The PDK used here is ASAP7 with modified .lib files: the timing, capacitance and power values were changed, while the .lef, .gds and wire RC files are unchanged. All results below are for the modified .lib, and differ from what the original PDK gives.

===== src/rtl/mem_sweep_pkg.sv =====
// Shared types for the memory sweep engine.
//   state_t : FSM state; the encoding is exported on fsm_tb.
//   mode_t  : command selector sampled at capture.
//   depth_of: word count of a RAM with the given address width.
package mem_sweep_pkg;

    typedef enum logic [2:0] {
        ST_IDLE  = 3'b000,
        ST_WRITE = 3'b001,
        ST_READ  = 3'b010,
        ST_CMP   = 3'b011,
        ST_DONE  = 3'b100
    } state_t;

    typedef enum logic [1:0] {
        MODE_FILL  = 2'b00,
        MODE_CHECK = 2'b01,
        MODE_CLEAR = 2'b10,
        MODE_RSVD  = 2'b11
    } mode_t;

    function automatic int unsigned depth_of(input int unsigned aw);
        return 32'd1 << aw;
    endfunction

endpackage


===== src/rtl/sweep_ram.sv =====
// Simple dual-port RAM, 2^ADDR_W x DATA_W.
//   clk, rst     : clock, async active-low reset (output registers only)
//   we, a_add,
//   a_wdata      : port A write
//   a_rdata      : port A registered read of a_add (used by CHECK)
//   b_add,
//   b_rdata      : port B registered read (debug tap)
// The array itself is never reset, so contents survive an engine reset.
module sweep_ram
    import mem_sweep_pkg::*;
#(
    parameter int DATA_W = 8,
    parameter int ADDR_W = 8
) (
    input  logic              clk,
    input  logic              rst,
    input  logic              we,
    input  logic [ADDR_W-1:0] a_add,
    input  logic [DATA_W-1:0] a_wdata,
    output logic [DATA_W-1:0] a_rdata,
    input  logic [ADDR_W-1:0] b_add,
    output logic [DATA_W-1:0] b_rdata
);

    localparam int unsigned DEPTH = depth_of(ADDR_W);

    logic [DATA_W-1:0] mem [DEPTH];

    always_ff @(posedge clk) begin
        if (we) mem[a_add] <= a_wdata;
    end

    always_ff @(posedge clk or negedge rst) begin
        if (!rst) begin
            a_rdata <= '0;
            b_rdata <= '0;
        end else begin
            a_rdata <= mem[a_add];
            b_rdata <= mem[b_add];
        end
    end

endmodule


===== src/rtl/mem_sweep_engine.sv =====
// Memory sweep engine: one FILL / CHECK / CLEAR command per enable pulse
// over a programmable, wrapping address window of an on-chip RAM.
//   clk, rst          : clock, async active-low reset
//   enable, mode,
//   start_add, len,
//   pat_base          : command, captured in IDLE
//   busy, st_end      : activity flag, one-cycle completion pulse
//   cmd_err           : reserved mode seen on the last command
//   err_count,
//   first_err_add     : CHECK results
//   add_tb, write_tb,
//   fsm_tb            : debug taps (sweep address, last write, state)
//   dbg_rd_add,
//   dbg_rd_data       : debug read port, one-cycle latency
module mem_sweep_engine
    import mem_sweep_pkg::*;
#(
    parameter int DATA_W = 8,
    parameter int ADDR_W = 8,
    parameter int CNT_W  = ADDR_W + 1
) (
    input  logic              clk,
    input  logic              rst,
    input  logic              enable,
    input  logic [1:0]        mode,
    input  logic [ADDR_W-1:0] start_add,
    input  logic [CNT_W-1:0]  len,
    input  logic [DATA_W-1:0] pat_base,
    output logic              busy,
    output logic              st_end,
    output logic              cmd_err,
    output logic [CNT_W-1:0]  err_count,
    output logic [ADDR_W-1:0] first_err_add,
    output logic [ADDR_W-1:0] add_tb,
    output logic [DATA_W-1:0] write_tb,
    output logic [2:0]        fsm_tb,
    input  logic [ADDR_W-1:0] dbg_rd_add,
    output logic [DATA_W-1:0] dbg_rd_data
);

    state_t            state;
    mode_t             mode_q;
    logic [ADDR_W-1:0] start_q;
    logic [CNT_W-1:0]  len_q;
    logic [DATA_W-1:0] pat_q;
    logic [CNT_W-1:0]  ofs;

    logic [ADDR_W-1:0] cur_add;
    logic [DATA_W-1:0] cur_pat;
    logic [DATA_W-1:0] wr_data;
    logic [DATA_W-1:0] ram_rdata;
    logic              ram_we;
    logic              sweep_done;

    // Address and pattern both wrap naturally by truncation.
    assign cur_add    = start_q + ofs[ADDR_W-1:0];
    assign cur_pat    = pat_q + DATA_W'(ofs);
    assign wr_data    = (mode_q == MODE_CLEAR) ? '0 : cur_pat;
    // WRITE/READ spend one extra visit with ofs == len_q to close the sweep.
    assign sweep_done = (ofs == len_q);
    assign ram_we     = (state == ST_WRITE) && !sweep_done;
    assign fsm_tb     = state;

    sweep_ram #(
        .DATA_W (DATA_W),
        .ADDR_W (ADDR_W)
    ) u_ram (
        .clk     (clk),
        .rst     (rst),
        .we      (ram_we),
        .a_add   (cur_add),
        .a_wdata (wr_data),
        .a_rdata (ram_rdata),
        .b_add   (dbg_rd_add),
        .b_rdata (dbg_rd_data)
    );

    always_ff @(posedge clk or negedge rst) begin
        if (!rst) begin
            state         <= ST_IDLE;
            mode_q        <= MODE_FILL;
            start_q       <= '0;
            len_q         <= '0;
            pat_q         <= '0;
            ofs           <= '0;
            busy          <= 1'b0;
            st_end        <= 1'b0;
            cmd_err       <= 1'b0;
            err_count     <= '0;
            first_err_add <= '0;
            add_tb        <= '0;
            write_tb      <= '0;
        end else begin
            case (state)
                ST_IDLE: begin
                    if (enable) begin
                        mode_q        <= mode_t'(mode);
                        start_q       <= start_add;
                        len_q         <= len;
                        pat_q         <= pat_base;
                        ofs           <= '0;
                        err_count     <= '0;
                        first_err_add <= '0;
                        cmd_err       <= 1'b0;
                        busy          <= 1'b1;
                        if (mode_t'(mode) == MODE_RSVD) begin
                            cmd_err <= 1'b1;
                            st_end  <= 1'b1;
                            state   <= ST_DONE;
                        end else if (len == '0) begin
                            st_end <= 1'b1;
                            state  <= ST_DONE;
                        end else if (mode_t'(mode) == MODE_CHECK) begin
                            state <= ST_READ;
                        end else begin
                            state <= ST_WRITE;
                        end
                    end
                end
                ST_WRITE: begin
                    if (sweep_done) begin
                        st_end <= 1'b1;
                        state  <= ST_DONE;
                    end else begin
                        add_tb   <= cur_add;
                        write_tb <= wr_data;
                        ofs      <= ofs + CNT_W'(1);
                    end
                end
                ST_READ: begin
                    if (sweep_done) begin
                        st_end <= 1'b1;
                        state  <= ST_DONE;
                    end else begin
                        // RAM latches mem[cur_add] on this edge; ofs holds into CMP.
                        add_tb <= cur_add;
                        state  <= ST_CMP;
                    end
                end
                ST_CMP: begin
                    if (ram_rdata != cur_pat) begin
                        if (err_count != '1) err_count <= err_count + CNT_W'(1);
                        // A zero count can only mean no earlier mismatch this command.
                        if (err_count == '0) first_err_add <= cur_add;
                    end
                    ofs   <= ofs + CNT_W'(1);
                    state <= ST_READ;
                end
                ST_DONE: begin
                    st_end <= 1'b0;
                    busy   <= 1'b0;
                    state  <= ST_IDLE;
                end
                default: begin
                    st_end <= 1'b0;
                    busy   <= 1'b0;
                    state  <= ST_IDLE;
                end
            endcase
        end
    end

endmodule


===== config.mk =====
export PLATFORM = asap7
export DESIGN_NAME = mem_sweep_engine
export DESIGN_NICKNAME = d
export VERILOG_FILES = /design/src/rtl/mem_sweep_pkg.sv /design/src/rtl/sweep_ram.sv /design/src/rtl/mem_sweep_engine.sv
export SDC_FILE = /design/constraint.sdc
export NUM_CORES = 2
export LEC_CHECK = 0
export BUFFER_PORTS_ARGS = -buffer_cell BUFx3_ASAP7_75t_R
export CAP_MARGIN = 0
export CORE_ASPECT_RATIO = 1.4
export CORE_MARGIN = 1.2
export CORE_UTILIZATION = 59
export CORNER = TC
export DETAILED_ROUTE_END_ITERATION = 7
export PLACE_DENSITY = 0.85
export SLEW_MARGIN = 20
export SYNTH_ARGS = -nofsm -noshare
export SYNTH_HDL_FRONTEND = slang
export SYNTH_SLANG_ARGS = --single-unit
export TC_NLDM_LIB_FILES = /design/modified/asap7sc7p5t_AO_RVT_TT_nldm_211120.lib /design/modified/asap7sc7p5t_INVBUF_RVT_TT_nldm_220122.lib /design/modified/asap7sc7p5t_OA_RVT_TT_nldm_211120.lib /design/modified/asap7sc7p5t_SIMPLE_RVT_TT_nldm_211120.lib /design/modified/asap7sc7p5t_SEQ_RVT_TT_nldm_220123.lib

===== constraint.sdc =====
# times in ps, capacitances in fF
create_clock -name clk -period 565 [get_ports clk]
set_clock_uncertainty 20 [all_clocks]
set_input_delay 28.25 -clock clk [delete_from_list [all_inputs] [get_ports clk]]
set_output_delay 28.25 -clock clk [all_outputs]
set_load 3 [all_outputs]

===== asap7_excerpts/config.mk =====
# Some lines of asap7/config.mk
# A value set with ?= is a default, which the design's own settings replace.
export DONT_USE_CELLS          = *x1p*_ASAP7* *xp*_ASAP7*
export DONT_USE_CELLS          += SDF* ICG*
export IO_PLACER_H             ?= M4
export IO_PLACER_V             ?= M5
export PLACE_DENSITY ?= 0.60
export MIN_ROUTING_LAYER       ?= M2
export MIN_CLK_ROUTING_LAYER   ?= M4
export MAX_ROUTING_LAYER       ?= M7

===== asap7_excerpts/tech.lef =====
# Some lines of asap7/lef/asap7_tech_1x_201209.lef
LAYER M2
  TYPE ROUTING ;
  DIRECTION HORIZONTAL ;
  WIDTH 0.018 ;
  PITCH 0.045 0.036 ;
END M2
LAYER M3
  TYPE ROUTING ;
  DIRECTION VERTICAL ;
  PITCH 0.036 ;
  WIDTH 0.018 ;
END M3
LAYER M4
  TYPE ROUTING ;
  DIRECTION HORIZONTAL ;
  PITCH 0.048 ;
  WIDTH 0.024 ;
END M4
LAYER M5
  TYPE ROUTING ;
  DIRECTION VERTICAL ;
  PITCH 0.048 ;
  WIDTH 0.024 ;
END M5
LAYER M6
  TYPE ROUTING ;
  DIRECTION HORIZONTAL ;
  PITCH 0.064 ;
  WIDTH 0.032 ;
END M6
LAYER M7
  TYPE ROUTING ;
  DIRECTION VERTICAL ;
  PITCH 0.064 ;
  WIDTH 0.032 ;
  TYPE ROUTING ;
  DIRECTION VERTICAL ;
END M7
# Some lines of asap7/lef/asap7sc7p5t_28_R_1x_220121a.lef
SITE asap7sc7p5t
  CLASS CORE ;
  SIZE 0.054 BY 0.270 ;
END asap7sc7p5t

===== asap7_excerpts/setRC.tcl =====
# Some lines of asap7/setRC.tcl
# kohm/um and fF/um, for estimates until the routed wires are extracted.
set_layer_rc -layer M2 -resistance 4.62311E-02 -capacitance 1.84542E-01
set_layer_rc -layer M3 -resistance 3.63251E-02 -capacitance 1.53955E-01
set_layer_rc -layer M4 -resistance 2.03083E-02 -capacitance 1.89434E-01
set_layer_rc -layer M5 -resistance 1.93005E-02 -capacitance 1.71593E-01
set_layer_rc -layer M6 -resistance 1.18619E-02 -capacitance 1.76146E-01
set_layer_rc -layer M7 -resistance 1.25311E-02 -capacitance 1.47030E-01
set_wire_rc -signal -resistance 3.23151E-02 -capacitance 1.73323E-01
set_wire_rc -clock -resistance 5.13971E-02 -capacitance 1.44549E-01

===== asap7_excerpts/modified/cells.lib =====
/* modified .lib: these are not the original PDK's values */
/* An excerpt, not the whole library; the values are the modified ones that the flow read. It holds,
   for a selection of cell families, the type with the most total area after synthesis. Some cells
   of the worst setup path after layout are included. Delay tables are given for some arcs of that
   path, cut to the rows and columns near its slews and loads. Where several tables fit an arc's
   edges, the slowest sets its delay; tables that set no delay on this path are left out. The other
   tables are samples, cut to their first index points. All files have the units and conditions of
   the first. Everything else is left out. */
/* /design/modified/asap7sc7p5t_AO_RVT_TT_nldm_211120.lib (modified) */
library (asap7sc7p5t_AO_RVT_TT_nldm_211120) {
  delay_model : table_lookup;
  capacitive_load_unit (1,ff);
  leakage_power_unit : "1pW";
  time_unit : "1ps";
  voltage_unit : "1V";
  nom_voltage : 0.7;
  lu_table_template (delay_template_7x7_x1) {
    variable_1 : input_net_transition;
    variable_2 : total_output_net_capacitance;
  }
  power_lut_template (power_template_7x7_x1) {
    variable_1 : input_transition_time;
    variable_2 : total_output_net_capacitance;
  }
  cell (AO21x1_ASAP7_75t_R) {
    area : 0.08748;
    leakage_power () {
      value : 42.4665;
    }
    pin (Y) {
      direction : output;
      function : "(A1 * A2) + (B)";
      timing () {
        related_pin : "A1";
        timing_sense : positive_unate;
        timing_type : combinational;
        cell_rise (delay_template_7x7_x1) {
          index_1 ("5, 10");
          index_2 ("0.72, 1.44, 2.88");
          values ( \
            "11.4434, 13.6894, 17.7707", \
            "12.2038, 14.4487, 18.5263" \
          );
        }
      }
      internal_power () {
        related_pin : "B";
        when : "(!A1 * !A2)";
        rise_power (power_template_7x7_x1) {
          index_1 ("5, 10, 20");
          index_2 ("0.72, 1.44, 2.88");
          values ( \
            "0.0808576, 0.0841008, 0.086756", \
            "0.0775296, 0.0805896, 0.0833424", \
            "0.0742688, 0.0768478, 0.0803216" \
          );
        }
      }
    }
    pin (A1) {
      direction : input;
      capacitance : 0.617188;
    }
    pin (A2) {
      direction : input;
      capacitance : 0.632722;
    }
    pin (B) {
      direction : input;
      capacitance : 0.633518;
    }
  }
}
/* /design/modified/asap7sc7p5t_INVBUF_RVT_TT_nldm_220122.lib (modified) */
library (asap7sc7p5t_INVBUF_RVT_TT_nldm_211120) {
  lu_table_template (delay_template_7x7_x1) {
    variable_1 : input_net_transition;
    variable_2 : total_output_net_capacitance;
  }
  cell (BUFx2_ASAP7_75t_R) {
    area : 0.0729;
    leakage_power () {
      value : 87.3126;
    }
    pin (Y) {
      direction : output;
      function : "A";
    }
    pin (A) {
      direction : input;
      capacitance : 0.45948;
    }
  }
  cell (BUFx3_ASAP7_75t_R) {
    area : 0.08748;
    pin (Y) {
      direction : output;
      function : "A";
      timing () {
        related_pin : "A";
        timing_sense : positive_unate;
        timing_type : combinational;
        cell_rise (delay_template_7x7_x1) {
          index_1 ("20, 40");
          index_2 ("5.76, 11.52, 23.04");
          values ( \
            "19.6815, 25.3757, 36.5937", \
            "23.6005, 29.3664, 40.5725" \
          );
        }
      }
    }
    pin (A) {
      direction : input;
      capacitance : 0.541447;
    }
  }
  cell (INVx1_ASAP7_75t_R) {
    area : 0.04374;
    leakage_power () {
      value : 20.9751;
    }
    pin (Y) {
      direction : output;
      function : "!A";
      timing () {
        related_pin : "A";
        timing_sense : negative_unate;
        timing_type : combinational;
        cell_rise (delay_template_7x7_x1) {
          index_1 ("5, 10");
          index_2 ("0.72, 1.44");
          values ( \
            "6.90715, 9.84125", \
            "8.69936, 11.6159" \
          );
        }
      }
    }
    pin (A) {
      direction : input;
      capacitance : 0.669522;
    }
  }
}
/* /design/modified/asap7sc7p5t_OA_RVT_TT_nldm_211120.lib (modified) */
library (asap7sc7p5t_OA_RVT_TT_nldm_211120) {
  lu_table_template (delay_template_7x7_x1) {
    variable_1 : input_net_transition;
    variable_2 : total_output_net_capacitance;
  }
  power_lut_template (power_template_7x7_x1) {
    variable_1 : input_transition_time;
    variable_2 : total_output_net_capacitance;
  }
  cell (OA211x2_ASAP7_75t_R) {
    area : 0.11664;
    leakage_power () {
      value : 66.5473;
    }
    pin (Y) {
      direction : output;
      function : "(A1 * B * C) + (A2 * B * C)";
      internal_power () {
        related_pin : "C";
        when : "(!A1 * A2 * B)";
        rise_power (power_template_7x7_x1) {
          index_1 ("5, 10, 20");
          index_2 ("1.44, 2.88");
          values ( \
            "0.239011, 0.246862", \
            "0.236507, 0.244535", \
            "0.234724, 0.242136" \
          );
        }
      }
    }
    pin (A1) {
      direction : input;
      capacitance : 0.614996;
    }
    pin (A2) {
      direction : input;
      capacitance : 0.651304;
    }
    pin (B) {
      direction : input;
      capacitance : 0.496203;
    }
    pin (C) {
      direction : input;
      capacitance : 0.509612;
    }
  }
  cell (OA21x2_ASAP7_75t_R) {
    area : 0.10206;
    pin (Y) {
      direction : output;
      function : "(A1 * B) + (A2 * B)";
      timing () {
        related_pin : "B";
        timing_sense : positive_unate;
        timing_type : combinational;
        when : "(A1 * !A2)";
        cell_rise (delay_template_7x7_x1) {
          index_1 ("5, 10, 20");
          index_2 ("1.44, 2.88");
          values ( \
            "13.5115, 15.7917", \
            "14.225, 16.5042", \
            "15.6441, 17.9196" \
          );
        }
      }
    }
    pin (A1) {
      direction : input;
      capacitance : 0.698902;
    }
    pin (A2) {
      direction : input;
      capacitance : 0.736963;
    }
    pin (B) {
      direction : input;
      capacitance : 0.721544;
    }
  }
}
/* /design/modified/asap7sc7p5t_SIMPLE_RVT_TT_nldm_211120.lib (modified) */
library (asap7sc7p5t_SIMPLE_RVT_TT_nldm_211120) {
  lu_table_template (delay_template_7x7_x1) {
    variable_1 : input_net_transition;
    variable_2 : total_output_net_capacitance;
  }
  cell (AND2x2_ASAP7_75t_R) {
    area : 0.08748;
    pin (Y) {
      direction : output;
      function : "(A * B)";
      timing () {
        related_pin : "B";
        timing_sense : positive_unate;
        timing_type : combinational;
        cell_fall (delay_template_7x7_x1) {
          index_1 ("10, 20, 40");
          index_2 ("1.44, 2.88");
          values ( \
            "12.4187, 14.2857", \
            "14.6235, 16.4783", \
            "18.4996, 20.4188" \
          );
        }
      }
    }
    pin (A) {
      direction : input;
      capacitance : 0.439827;
    }
    pin (B) {
      direction : input;
      capacitance : 0.478953;
    }
  }
  cell (AND3x1_ASAP7_75t_R) {
    area : 0.08748;
    leakage_power () {
      value : 53.4028;
    }
    pin (Y) {
      direction : output;
      function : "(A * B * C)";
    }
    pin (A) {
      direction : input;
      capacitance : 0.536677;
    }
    pin (B) {
      direction : input;
      capacitance : 0.503244;
    }
    pin (C) {
      direction : input;
      capacitance : 0.502584;
    }
  }
  cell (FAx1_ASAP7_75t_R) {
    area : 0.20412;
    leakage_power () {
      value : 144.289;
    }
    pin (CON) {
      direction : output;
      function : "(!A * !B) + (!A * !CI) + (!B * !CI)";
      timing () {
        related_pin : "A";
        timing_sense : negative_unate;
        timing_type : combinational;
        cell_rise (delay_template_7x7_x1) {
          index_1 ("5, 10");
          index_2 ("0.72, 1.44, 2.88");
          values ( \
            "18.0692, 23.3698, 33.9129", \
            "19.5744, 24.9255, 35.4557" \
          );
        }
      }
    }
    pin (SN) {
      direction : output;
      function : "(A * B * !CI) + (A * !B * CI) + (!A * B * CI) + (!A * !B * !CI)";
    }
    pin (A) {
      direction : input;
      capacitance : 2.32024;
    }
    pin (B) {
      direction : input;
      capacitance : 2.53582;
    }
    pin (CI) {
      direction : input;
      capacitance : 1.89796;
    }
  }
  cell (NAND2x1_ASAP7_75t_R) {
    area : 0.08748;
    leakage_power () {
      value : 57.4784;
    }
    pin (Y) {
      direction : output;
      function : "(!A) + (!B)";
      timing () {
        related_pin : "B";
        timing_sense : negative_unate;
        timing_type : combinational;
        cell_rise (delay_template_7x7_x1) {
          index_1 ("80, 160");
          index_2 ("0.72, 1.44, 2.88");
          values ( \
            "15.4577, 19.6458, 26.039", \
            "21.4376, 27.0665, 35.8543" \
          );
        }
      }
    }
    pin (A) {
      direction : input;
      capacitance : 1.0793;
    }
    pin (B) {
      direction : input;
      capacitance : 1.07946;
    }
  }
  cell (NOR2x1_ASAP7_75t_R) {
    area : 0.08748;
    leakage_power () {
      value : 39.3901;
    }
    pin (Y) {
      direction : output;
      function : "(!A * !B)";
      timing () {
        related_pin : "A";
        timing_sense : negative_unate;
        timing_type : combinational;
        cell_rise (delay_template_7x7_x1) {
          index_1 ("10, 20");
          index_2 ("11.52, 23.04, 46.08");
          values ( \
            "51.6727, 95.1011, 181.916", \
            "54.458, 97.9021, 184.711" \
          );
        }
      }
    }
    pin (A) {
      direction : input;
      capacitance : 0.89121;
    }
    pin (B) {
      direction : input;
      capacitance : 0.90529;
    }
  }
  cell (OR3x1_ASAP7_75t_R) {
    area : 0.08748;
    leakage_power () {
      value : 67.1748;
    }
    pin (Y) {
      direction : output;
      function : "(A) + (B) + (C)";
      timing () {
        related_pin : "A";
        timing_sense : positive_unate;
        timing_type : combinational;
        cell_rise (delay_template_7x7_x1) {
          index_1 ("5, 10, 20");
          index_2 ("0.72, 1.44, 2.88");
          values ( \
            "8.11587, 9.98265, 13.5302", \
            "9.13804, 11.0013, 14.5545", \
            "10.8918, 12.7596, 16.3166" \
          );
        }
      }
    }
    pin (A) {
      direction : input;
      capacitance : 0.573764;
    }
    pin (B) {
      direction : input;
      capacitance : 0.53647;
    }
    pin (C) {
      direction : input;
      capacitance : 0.536748;
    }
  }
  cell (TIEHIx1_ASAP7_75t_R) {
    area : 0.04374;
    leakage_power () {
      value : 0.36827;
    }
    pin (H) {
      direction : output;
      function : "1";
    }
  }
  cell (XNOR2x2_ASAP7_75t_R) {
    area : 0.16038;
    leakage_power () {
      value : 172.672;
    }
    pin (Y) {
      direction : output;
      function : "(A * B) + (!A * !B)";
      timing () {
        related_pin : "A";
        timing_sense : negative_unate;
        timing_type : combinational;
        when : "!B";
        cell_fall (delay_template_7x7_x1) {
          index_1 ("10, 20, 40");
          index_2 ("1.44, 2.88");
          values ( \
            "41.1024, 45.3144", \
            "44.7055, 48.8997", \
            "50.1123, 54.3121" \
          );
        }
      }
    }
    pin (A) {
      direction : input;
      capacitance : 1.12828;
    }
    pin (B) {
      direction : input;
      capacitance : 1.0908;
    }
  }
}
/* /design/modified/asap7sc7p5t_SEQ_RVT_TT_nldm_220123.lib (modified) */
library (asap7sc7p5t_SEQ_RVT_TT_nldm_220123) {
  lu_table_template (delay_template_7x7) {
    variable_1 : input_net_transition;
    variable_2 : total_output_net_capacitance;
  }
  power_lut_template (passive_power_template_7x1) {
    variable_1 : input_transition_time;
  }
  cell (DFFASRHQNx1_ASAP7_75t_R) {
    area : 0.37908;
    pin (QN) {
      direction : output;
      function : "IQN";
      timing () {
        related_pin : "CLK";
        timing_sense : non_unate;
        timing_type : rising_edge;
        cell_rise (delay_template_7x7) {
          index_1 ("10, 20, 40");
          index_2 ("2.88, 5.76, 11.52");
          values ( \
            "44.0421, 53.3533, 69.3772", \
            "46.262, 55.57, 71.6074", \
            "49.9409, 59.2516, 75.273" \
          );
        }
      }
    }
    pin (CLK) {
      direction : input;
      capacitance : 0.467528;
    }
    pin (D) {
      direction : input;
      capacitance : 0.567296;
    }
    pin (RESETN) {
      direction : input;
      capacitance : 0.747188;
    }
    pin (SETN) {
      direction : input;
      capacitance : 1.09024;
    }
    ff (IQN,IQNN) {
      clear : "!SETN";
      clocked_on : "CLK";
      next_state : "!D";
      preset : "!RESETN";
    }
  }
  cell (DFFHQNx1_ASAP7_75t_R) {
    area : 0.2916;
    leakage_power () {
      value : 78.1106;
    }
    pin (QN) {
      direction : output;
      function : "IQN";
    }
    pin (CLK) {
      direction : input;
      capacitance : 0.479483;
      internal_power () {
        when : "(!D * !QN)";
        fall_power (passive_power_template_7x1) {
          index_1 ("5, 10");
          values ( \
            "0.45907, 0.456324" \
          );
        }
      }
    }
    pin (D) {
      direction : input;
      capacitance : 0.56441;
    }
    ff (IQN,IQNN) {
      clocked_on : "CLK";
      next_state : "!D";
    }
  }
}

(results with the modified .lib)
Word level (Yosys, flattened, before mapping)
Memories as Yosys holds them, arrays and structs flattened. A register that Yosys moved wholly into a read port is not among the register bits. Cells that the tools add are included.

Add/sub/neg operators: 4. Equality and inequality tests: 17. Muxes and demuxes: 28. Bitwise gates (word level): 3. Reductions and logical operators: 20.

Operators with widths (count): $mux W9 (4); $mux W8 (4); $pmux W9 S3 (1); $add A9 B1 Y9 const B (2); $logic_not A9 Y1 (2); $pmux W9 S2 (1); $add A8 B8 Y8 (2); $pmux W8 S2 (1); $mux W3 (5); $ne A2 B2 Y1 const B (6); $pmux W3 S4 (1); $reduce_and A4 Y1 (3); $reduce_and A2 Y1 (5); $eq A9 B9 Y1 (1); $ne A9 B9 Y1 const B (1); $mux W1 (8); $ne A8 B8 Y1 (1); $eq A3 B2 Y1 const B (2); $eq A2 B2 Y1 const B (2); $eq A3 B1 Y1 const B (1); $logic_not A1 Y1 (3); $logic_not A3 Y1 (1); $ne A3 B3 Y1 const B (1); $not A1 Y1 (3); 11 further kinds (11).

Bits in registers: 75. Bits in writable memories: 2048. Input port bits: 38. Output and inout port bits: 47. Logic and storage cells: 86. Memories kept: 1.

Memory list: u_ram.mem (words 256, width 8, read ports 2, clocked after Yosys merged registers in 2, wr ports 1, RTL line sweep_ram.sv:27) `logic [DATA_W-1:0] mem [DEPTH];`.

Depth between registers and ports, before layout
Word-level depth: 6. Gate-level depth with buffers: 16. Mapped depth without buffers: 12.

By module
Synthesis repeated with hierarchy kept, for this count alone.

Cells, all modules: 15846. Area total of the unflattened synthesis: 1830.067 µm².

By module, submodules not included: sweep_ram (instances 1, cells an instance 15395, area each 1765.011 µm², sequential area each 603.262 µm²); mem_sweep_engine (instances 1, cells an instance 451, area each 65.056 µm², sequential area each 28.431 µm²).

Least setup slack after synthesis
No wires, ideal clock.

Path type: reg2reg. From: register ofs[1]. To: register err_count[0]. Library setup time: 12.2 ps. Arrival: 395.3 ps. Required time: 532.8 ps. Setup slack: 137.5 ps. Cell stages (with the launch flop): 14. Buffers on the path: 2. Clock period less this slack: 427.5 ps. Path through: DFFASRHQNx1 -> BUFx2 -> INVx1 -> FAx1 -> XNOR2x1 -> XNOR2x2 -> XNOR2x2 -> AND4x1 -> OA211x2 -> AO32x1 -> BUFx2 -> NOR2x1 -> AND2x2 -> AO21x1.

Longest elaborated chain between the ends: 4.

RTL lines: start: declaration (RTL line mem_sweep_engine.sv:46) `logic [CNT_W-1:0] ofs;`; start signal: assignment (RTL line mem_sweep_engine.sv:127) `ofs <= ofs + CNT_W'(1);`; start signal: assignment (RTL line mem_sweep_engine.sv:146) `ofs <= ofs + CNT_W'(1);`; $add A8 B8 Y8 (RTL line mem_sweep_engine.sv:57) `assign cur_pat = pat_q + DATA_W'(ofs);`; $ne A8 B8 Y1 (RTL line mem_sweep_engine.sv:141) `if (ram_rdata != cur_pat) begin`; $ne A2 B2 Y1 (no line); $reduce_and A4 Y1 (no line); end signal: assignment (RTL line mem_sweep_engine.sv:142) `if (err_count != '1) err_count <= err_count + CNT_W'(1);`; end: declaration (RTL line mem_sweep_engine.sv:32) `output logic [CNT_W-1:0] err_count,`.

Every way passes these cells. A chain may end at the register's enable or synchronous reset.

Final worst setup path
From: register ofs[1]. To: memory u_ram.mem[150][7].

Longest elaborated chain between the ends: 5. Elaborated cells on any way between the ends: 8. Classes of those cells: 2 x add/sub; 1 x eq/ne; 3 x mux; 2 x reduce/logical.

RTL lines (RTL line): branches (longest 5 deep; another with $add A8 B8 Y8); end: declaration (sweep_ram.sv:27).

Parallel ways; which one is timed is not known.

Cells and area after synthesis, for the excerpt's cell types
Cells by type: DFFHQNx1 (count 2048, area 597.197 µm²); AO21x1 (count 2561, area 224.036 µm²); OA211x2 (count 1755, area 204.703 µm²); NAND2x1 (count 2085, area 182.396 µm²); NOR2x1 (count 1344, area 117.573 µm²); BUFx2 (count 1603, area 116.859 µm²); AND3x1 (count 842, area 73.658 µm²); OA21x2 (count 700, area 71.442 µm²); INVx1 (count 1071, area 46.846 µm²); OR3x1 (count 423, area 37.004 µm²); DFFASRHQNx1 (count 91, area 34.496 µm²); AND2x2 (count 345, area 30.181 µm²); XNOR2x2 (count 27, area 4.330 µm²); BUFx3 (count 44, area 3.849 µm²); FAx1 (count 3, area 0.612 µm²); TIEHIx1 (count 1, area 0.044 µm²); types not in the excerpt (26) (count 641, area 79.665 µm²); total (count 15584, area 1824.891 µm²).

Worst setup path after layout, arc by arc
Extracted parasitics: loads include the wires, and delays are computed at the effective capacitance, not at the whole load.

Path type: reg2reg. Clock arrival at the launching flip-flop: 92.0 ps.

Arc by arc: DFFASRHQNx1 (arc CLK to QN, edge in and out rise to rise, wire delay to the input 0.0 ps, input slew 14.0 ps, fanout 4, output load 4.66 fF, cell delay 50.5 ps); BUFx3 (arc A to Y, edge in and out rise to rise, wire delay to the input 0.2 ps, input slew 37.3 ps, fanout 12, output load 11.20 fF, cell delay 27.7 ps); XNOR2x2 (arc A to Y, edge in and out rise to fall, wire delay to the input 1.9 ps, input slew 29.3 ps, fanout 1, output load 0.64 fF, cell delay 44.9 ps); AND2x2 (arc B to Y, edge in and out fall to fall, wire delay to the input 0.0 ps, input slew 10.7 ps, fanout 1, output load 0.59 fF, cell delay 11.5 ps); AND4x1 (arc B to Y, edge in and out fall to fall, wire delay to the input 0.0 ps, input slew 4.3 ps, fanout 3, output load 3.28 fF, cell delay 13.7 ps); NOR2x1 (arc A to Y, edge in and out fall to rise, wire delay to the input 0.6 ps, input slew 16.2 ps, fanout 20, output load 18.40 fF, cell delay 73.0 ps); BUFx6f (arc A to Y, edge in and out rise to rise, wire delay to the input 1.2 ps, input slew 170.8 ps, fanout 13, output load 14.29 fF, cell delay 34.7 ps); AND5x1 (arc E to Y, edge in and out rise to rise, wire delay to the input 0.7 ps, input slew 23.0 ps, fanout 5, output load 7.49 fF, cell delay 41.7 ps); BUFx6f (arc A to Y, edge in and out rise to rise, wire delay to the input 2.3 ps, input slew 47.7 ps, fanout 40, output load 38.42 fF, cell delay 22.7 ps); NAND2x1 (arc B to Y, edge in and out rise to fall, wire delay to the input 49.8 ps, input slew 158.8 ps, fanout 13, output load 14.62 fF, cell delay 57.8 ps); NAND2x1 (arc B to Y, edge in and out fall to rise, wire delay to the input 3.6 ps, input slew 83.2 ps, fanout 1, output load 0.86 fF, cell delay 16.5 ps); OA21x2 (arc B to Y, edge in and out rise to rise, wire delay to the input 0.1 ps, input slew 17.6 ps, fanout 1, output load 0.62 fF, cell delay 14.0 ps).

Arrival: 561.1 ps. Required time: 617.0 ps. Setup slack: 55.9 ps.

(results with the modified .lib)
==> flow_summary.ini <==
[global_routing]
overflow = 0
grt_max_degree = 99
grt_pass1_wl_mm = 76.6
grt_pass1_vias = 125000
gr-usage-all-layers_pct = 18.3

[drt]
drc = 0
route.m4.wl_mm = 9.58
m3_length_mm = 26.9
vias = 147000
m2_length_mm = 14.0
drt_wl_total_mm = 54.2
viasPerCell = 9.38
dr.pass1.iters = 6
first_iter_violations = 5036
ant_nets = 0
wl_per_cell_um = 3.45

[placed_design]
port-buffer-count = 84
gp_congestion = 0.646
post-dp-hpwl_mm = 34.4

[floorplan]
die_w_um = 49.4
ios = 85
core_area_um2 = 3080
die_height_um = 68.2
die_area_um2 = 3370
num_rows = 243
initial_core_util_pct = 59.3

[clock_network]
root_buffer = BUFx16f
clkTransAtPathRegs_ps = 14
cts_buffers = 117
cts_setup_buffers = 0
clock_latency_ps = 92
clock_sinks = 2139
cts_htree_levels = 3
cts_tree = built
clockBufferDepth = 3
holdBufCountCts = 277

[layout]
syn_to_final_growth_pct = 2.47
fill_cells = 15100
final_layout_size_suffix_gt1_share_pct = 27.9
nNetsFinal = 15000
num_antenna_cells = 0

[sta]
fin_crit_ps = 509
fmax_ghz = 1.96
tightest_slew_ps = 272
hold_viol_final = 0
slew_headroom_pct = 14.9
tns_ps = 0
fin_crit_sh_pct = 90.1
finalSetupViolCount = 0
rsz0062_at_grt = false
drv_slew = 0

[critical_path]
path_cells = BUFx3, XNOR2x2, AND2x2, AND4x1, NOR2x1, BUFx6f, AND5x1, BUFx6f, NAND2x1, NAND2x1, OA21x2
cp-start-kind = flip-flop
crit_fanout = 40
worstPathRequired_ps = 617
cp-end-kind = flip-flop
crit_type = flip-flop to flip-flop
crit_slowest_cell = NOR2x1
cp_slowest_stage_delay_ps = 73
r2r-end = u_ram.mem[150][7]
r2r_cells = 11
worstReg2RegStart = ofs[1]
arrival_ps = 561
r2r_slack_ps = 56

[min_path]
hold_path_end = u_ram.mem[42][4]
worstHoldPathCells = 2
min-delay-start = u_ram.mem[42][4]
hold_path.class = flip-flop to flip-flop

[logic_synthesis]
syn_area_um2 = 1820
synthTopCellsByArea = DFFHQNx1, AO21x1, OA211x2, NAND2x1, NOR2x1
synth-xor-area-share_pct = 0.387
synthAdderAreaFrac_pct = 0.0551
synth_area_leader_cell = DFFHQNx1
syn_inst = 15600
ys_async_sr_fraction_pct = 4.25
synth.distinct_cells = 42
ys.flop_type = DFFHQNx1
yosys.area_share.simple_pct = 25.1
yosysSeqAreaShare_pct = 34.6
synth_compound_gate_area_share_pct = 30.7
synth_top_area_share_pct = 32.7
ys_ff_latch = 2139
yosysWarnings = 1
postSynthAreaPerCell_um2 = 0.117
synth_comb_area_leader = compound AO/OA/AOI/OAI gates

[power_and_ir_drop]
p_leak_nw = 895
p_int_mw = 5.81
netSwitchingFraction_pct = 25.6
powerDensity_nw_per_um2 = 4180
vdd_drop_max_mv = 3.47
p_comb_share_pct = 7.9
switchingPower_mw = 2.00
p_clk_share_pct = 46.4
seqPwrFrac_pct = 45.7
finalPower_mw = 7.81

[outcome]
status = completed

[flow_run]
max_cap_viol_count = 0
## kinds of logic (layout without fill, tap and decap cells)
logic type                 after synthesis  in the layout
AOI/OAI and AO/OA                     5454           5454
xor gates and xnor gates                44             44
adders and majority gates                6              6
buffers and inverters                 2719           2147
DFF                                   2139           2139
other                                    1             91
and+or+nand+nor                       5221           5221
## layout make-up
class                           count  area, um2  share of cell area (%)
Sequential cell                  2139        632                    33.8
Clock inverter                     63       5.60                   0.299
Tie cell                           91       3.98                   0.213
Inverter                         1071       47.1                    2.52
Tap cell                          608       17.7                   0.948
Clock buffer                      157       57.2                    3.06
Timing Repair Buffer              856       81.2                    4.34
Multi-Input combinational cell  10700       1030                    54.8
## worst max-delay path by stage
stage	startpoint	endpoint	slack, ps	cells after the start
after floorplan	ofs[1]	err_count[0]	137	13
after global placement	ofs[3]	u_ram.a_rdata[3]	85	10
after detailed placement	ofs[3]	u_ram.a_rdata[3]	76	10
after CTS	ofs[3]	u_ram.mem[235][1]	72	10
after global routing	ofs[3]	u_ram.mem[175][2]	57	10
final	ofs[1]	u_ram.mem[150][7]	56	11
## cell usage after synthesis, drive strengths merged, types with 2 or more instances
master and number:
AND2 345, AND3 842, AND4 21, AND5 2
AO21 2561, AO211 2, AO22 7, AO221 62
AO32 15, AO33 25, AOI21 35, AOI211 14
BUF 1648, DFFASRHQN 91, DFFHQN 2048, FA 3
INV 1071, MAJ 3, NAND2 2085, NOR2 1345
OA21 700, OA211 1755, OA22 4, OA222 3
OA31 10, OA33 101, OAI21 144, OAI22 14
OR2 135, OR3 423, OR4 20, OR5 2
XNOR2 28, XOR2 16
## layout by cell type (no fill, tap or decap), types with 22 or more instances in the layout
cell,count
DFFASRHQNx1,91
AO21x1,2561
OA21x2,700
OA33x2,101
BUFx3,407
NOR2x1,1344
AO221x1,62
INVx2,22
AND2x2,345
NAND2x1,2085
AOI21x1,35
OR3x1,423
OAI21x1,144
AND3x1,842
BUFx24,119
OA211x2,1755
AO33x2,25
OR2x2,135
XNOR2x2,27
INVx1,1065
DFFHQNx1,2048
BUFx6f,183
INVx3,24
TIEHIx1,91
BUFx2,275
## metrics by stage
| step | area [um2] | instances | util (%) | hold slack, ps | worst slack, ps |
|---|---|---|---|---|---|
| finish | 1870 | 15700 | 60.7 | 22.2 | 55.9 |
| floorplan | 1830 | 15700 | - | -5.72 | 137 |
| CTS | 1870 | 15700 | 60.7 | 0.0201 | 71.5 |
| global route | 1870 | 15700 | 60.7 | 18.9 | 56.9 |
| global placement | 1790 | 15200 | 58.0 | 17.8 | 84.9 |
| detailed placement | 1790 | 15200 | 58.0 | 18.5 | 75.9 |
## worst max-delay path: cells and delay by family, from the launching register on
family          cells  cell delay [ps]
compound gates      1               14
xor+xnor            1               45
buf+inv             3               85
flops               1               51
simple gates        6              214
## power groups by stage
stage | logic (mW) | registers [mW] | clock network, mW
floorplan | 0.474 | 3.67 | 0
global placement | 0.573 | 3.67 | 0
detailed placement | 0.574 | 3.67 | 0
CTS | 0.596 | 3.58 | 3.57
global route | 0.623 | 3.57 | 3.70
finish | 0.615 | 3.57 | 3.62
## sequential cells by signal, indices dropped and copies added (netlist names), 9 cells and up
name / flops
u_ram.mem: 2048
err_count: 9
len_q: 9
ofs: 9
## layer usage
layer | GRT usage (%) | share of wire (%) | up-vias
M5 | 7.06 | 6.4 | 82
M3 | 39.2 | 50 | 15000
M2 | 37.4 | 26 | 78300
M1 | - | - | 52000
M7 | 0.122 | 0.12 | -
M4 | 5.59 | 18 | 1931
M6 | 0 | 0.15 | 22
Note: power is estimated with default switching activity, not from simulation.
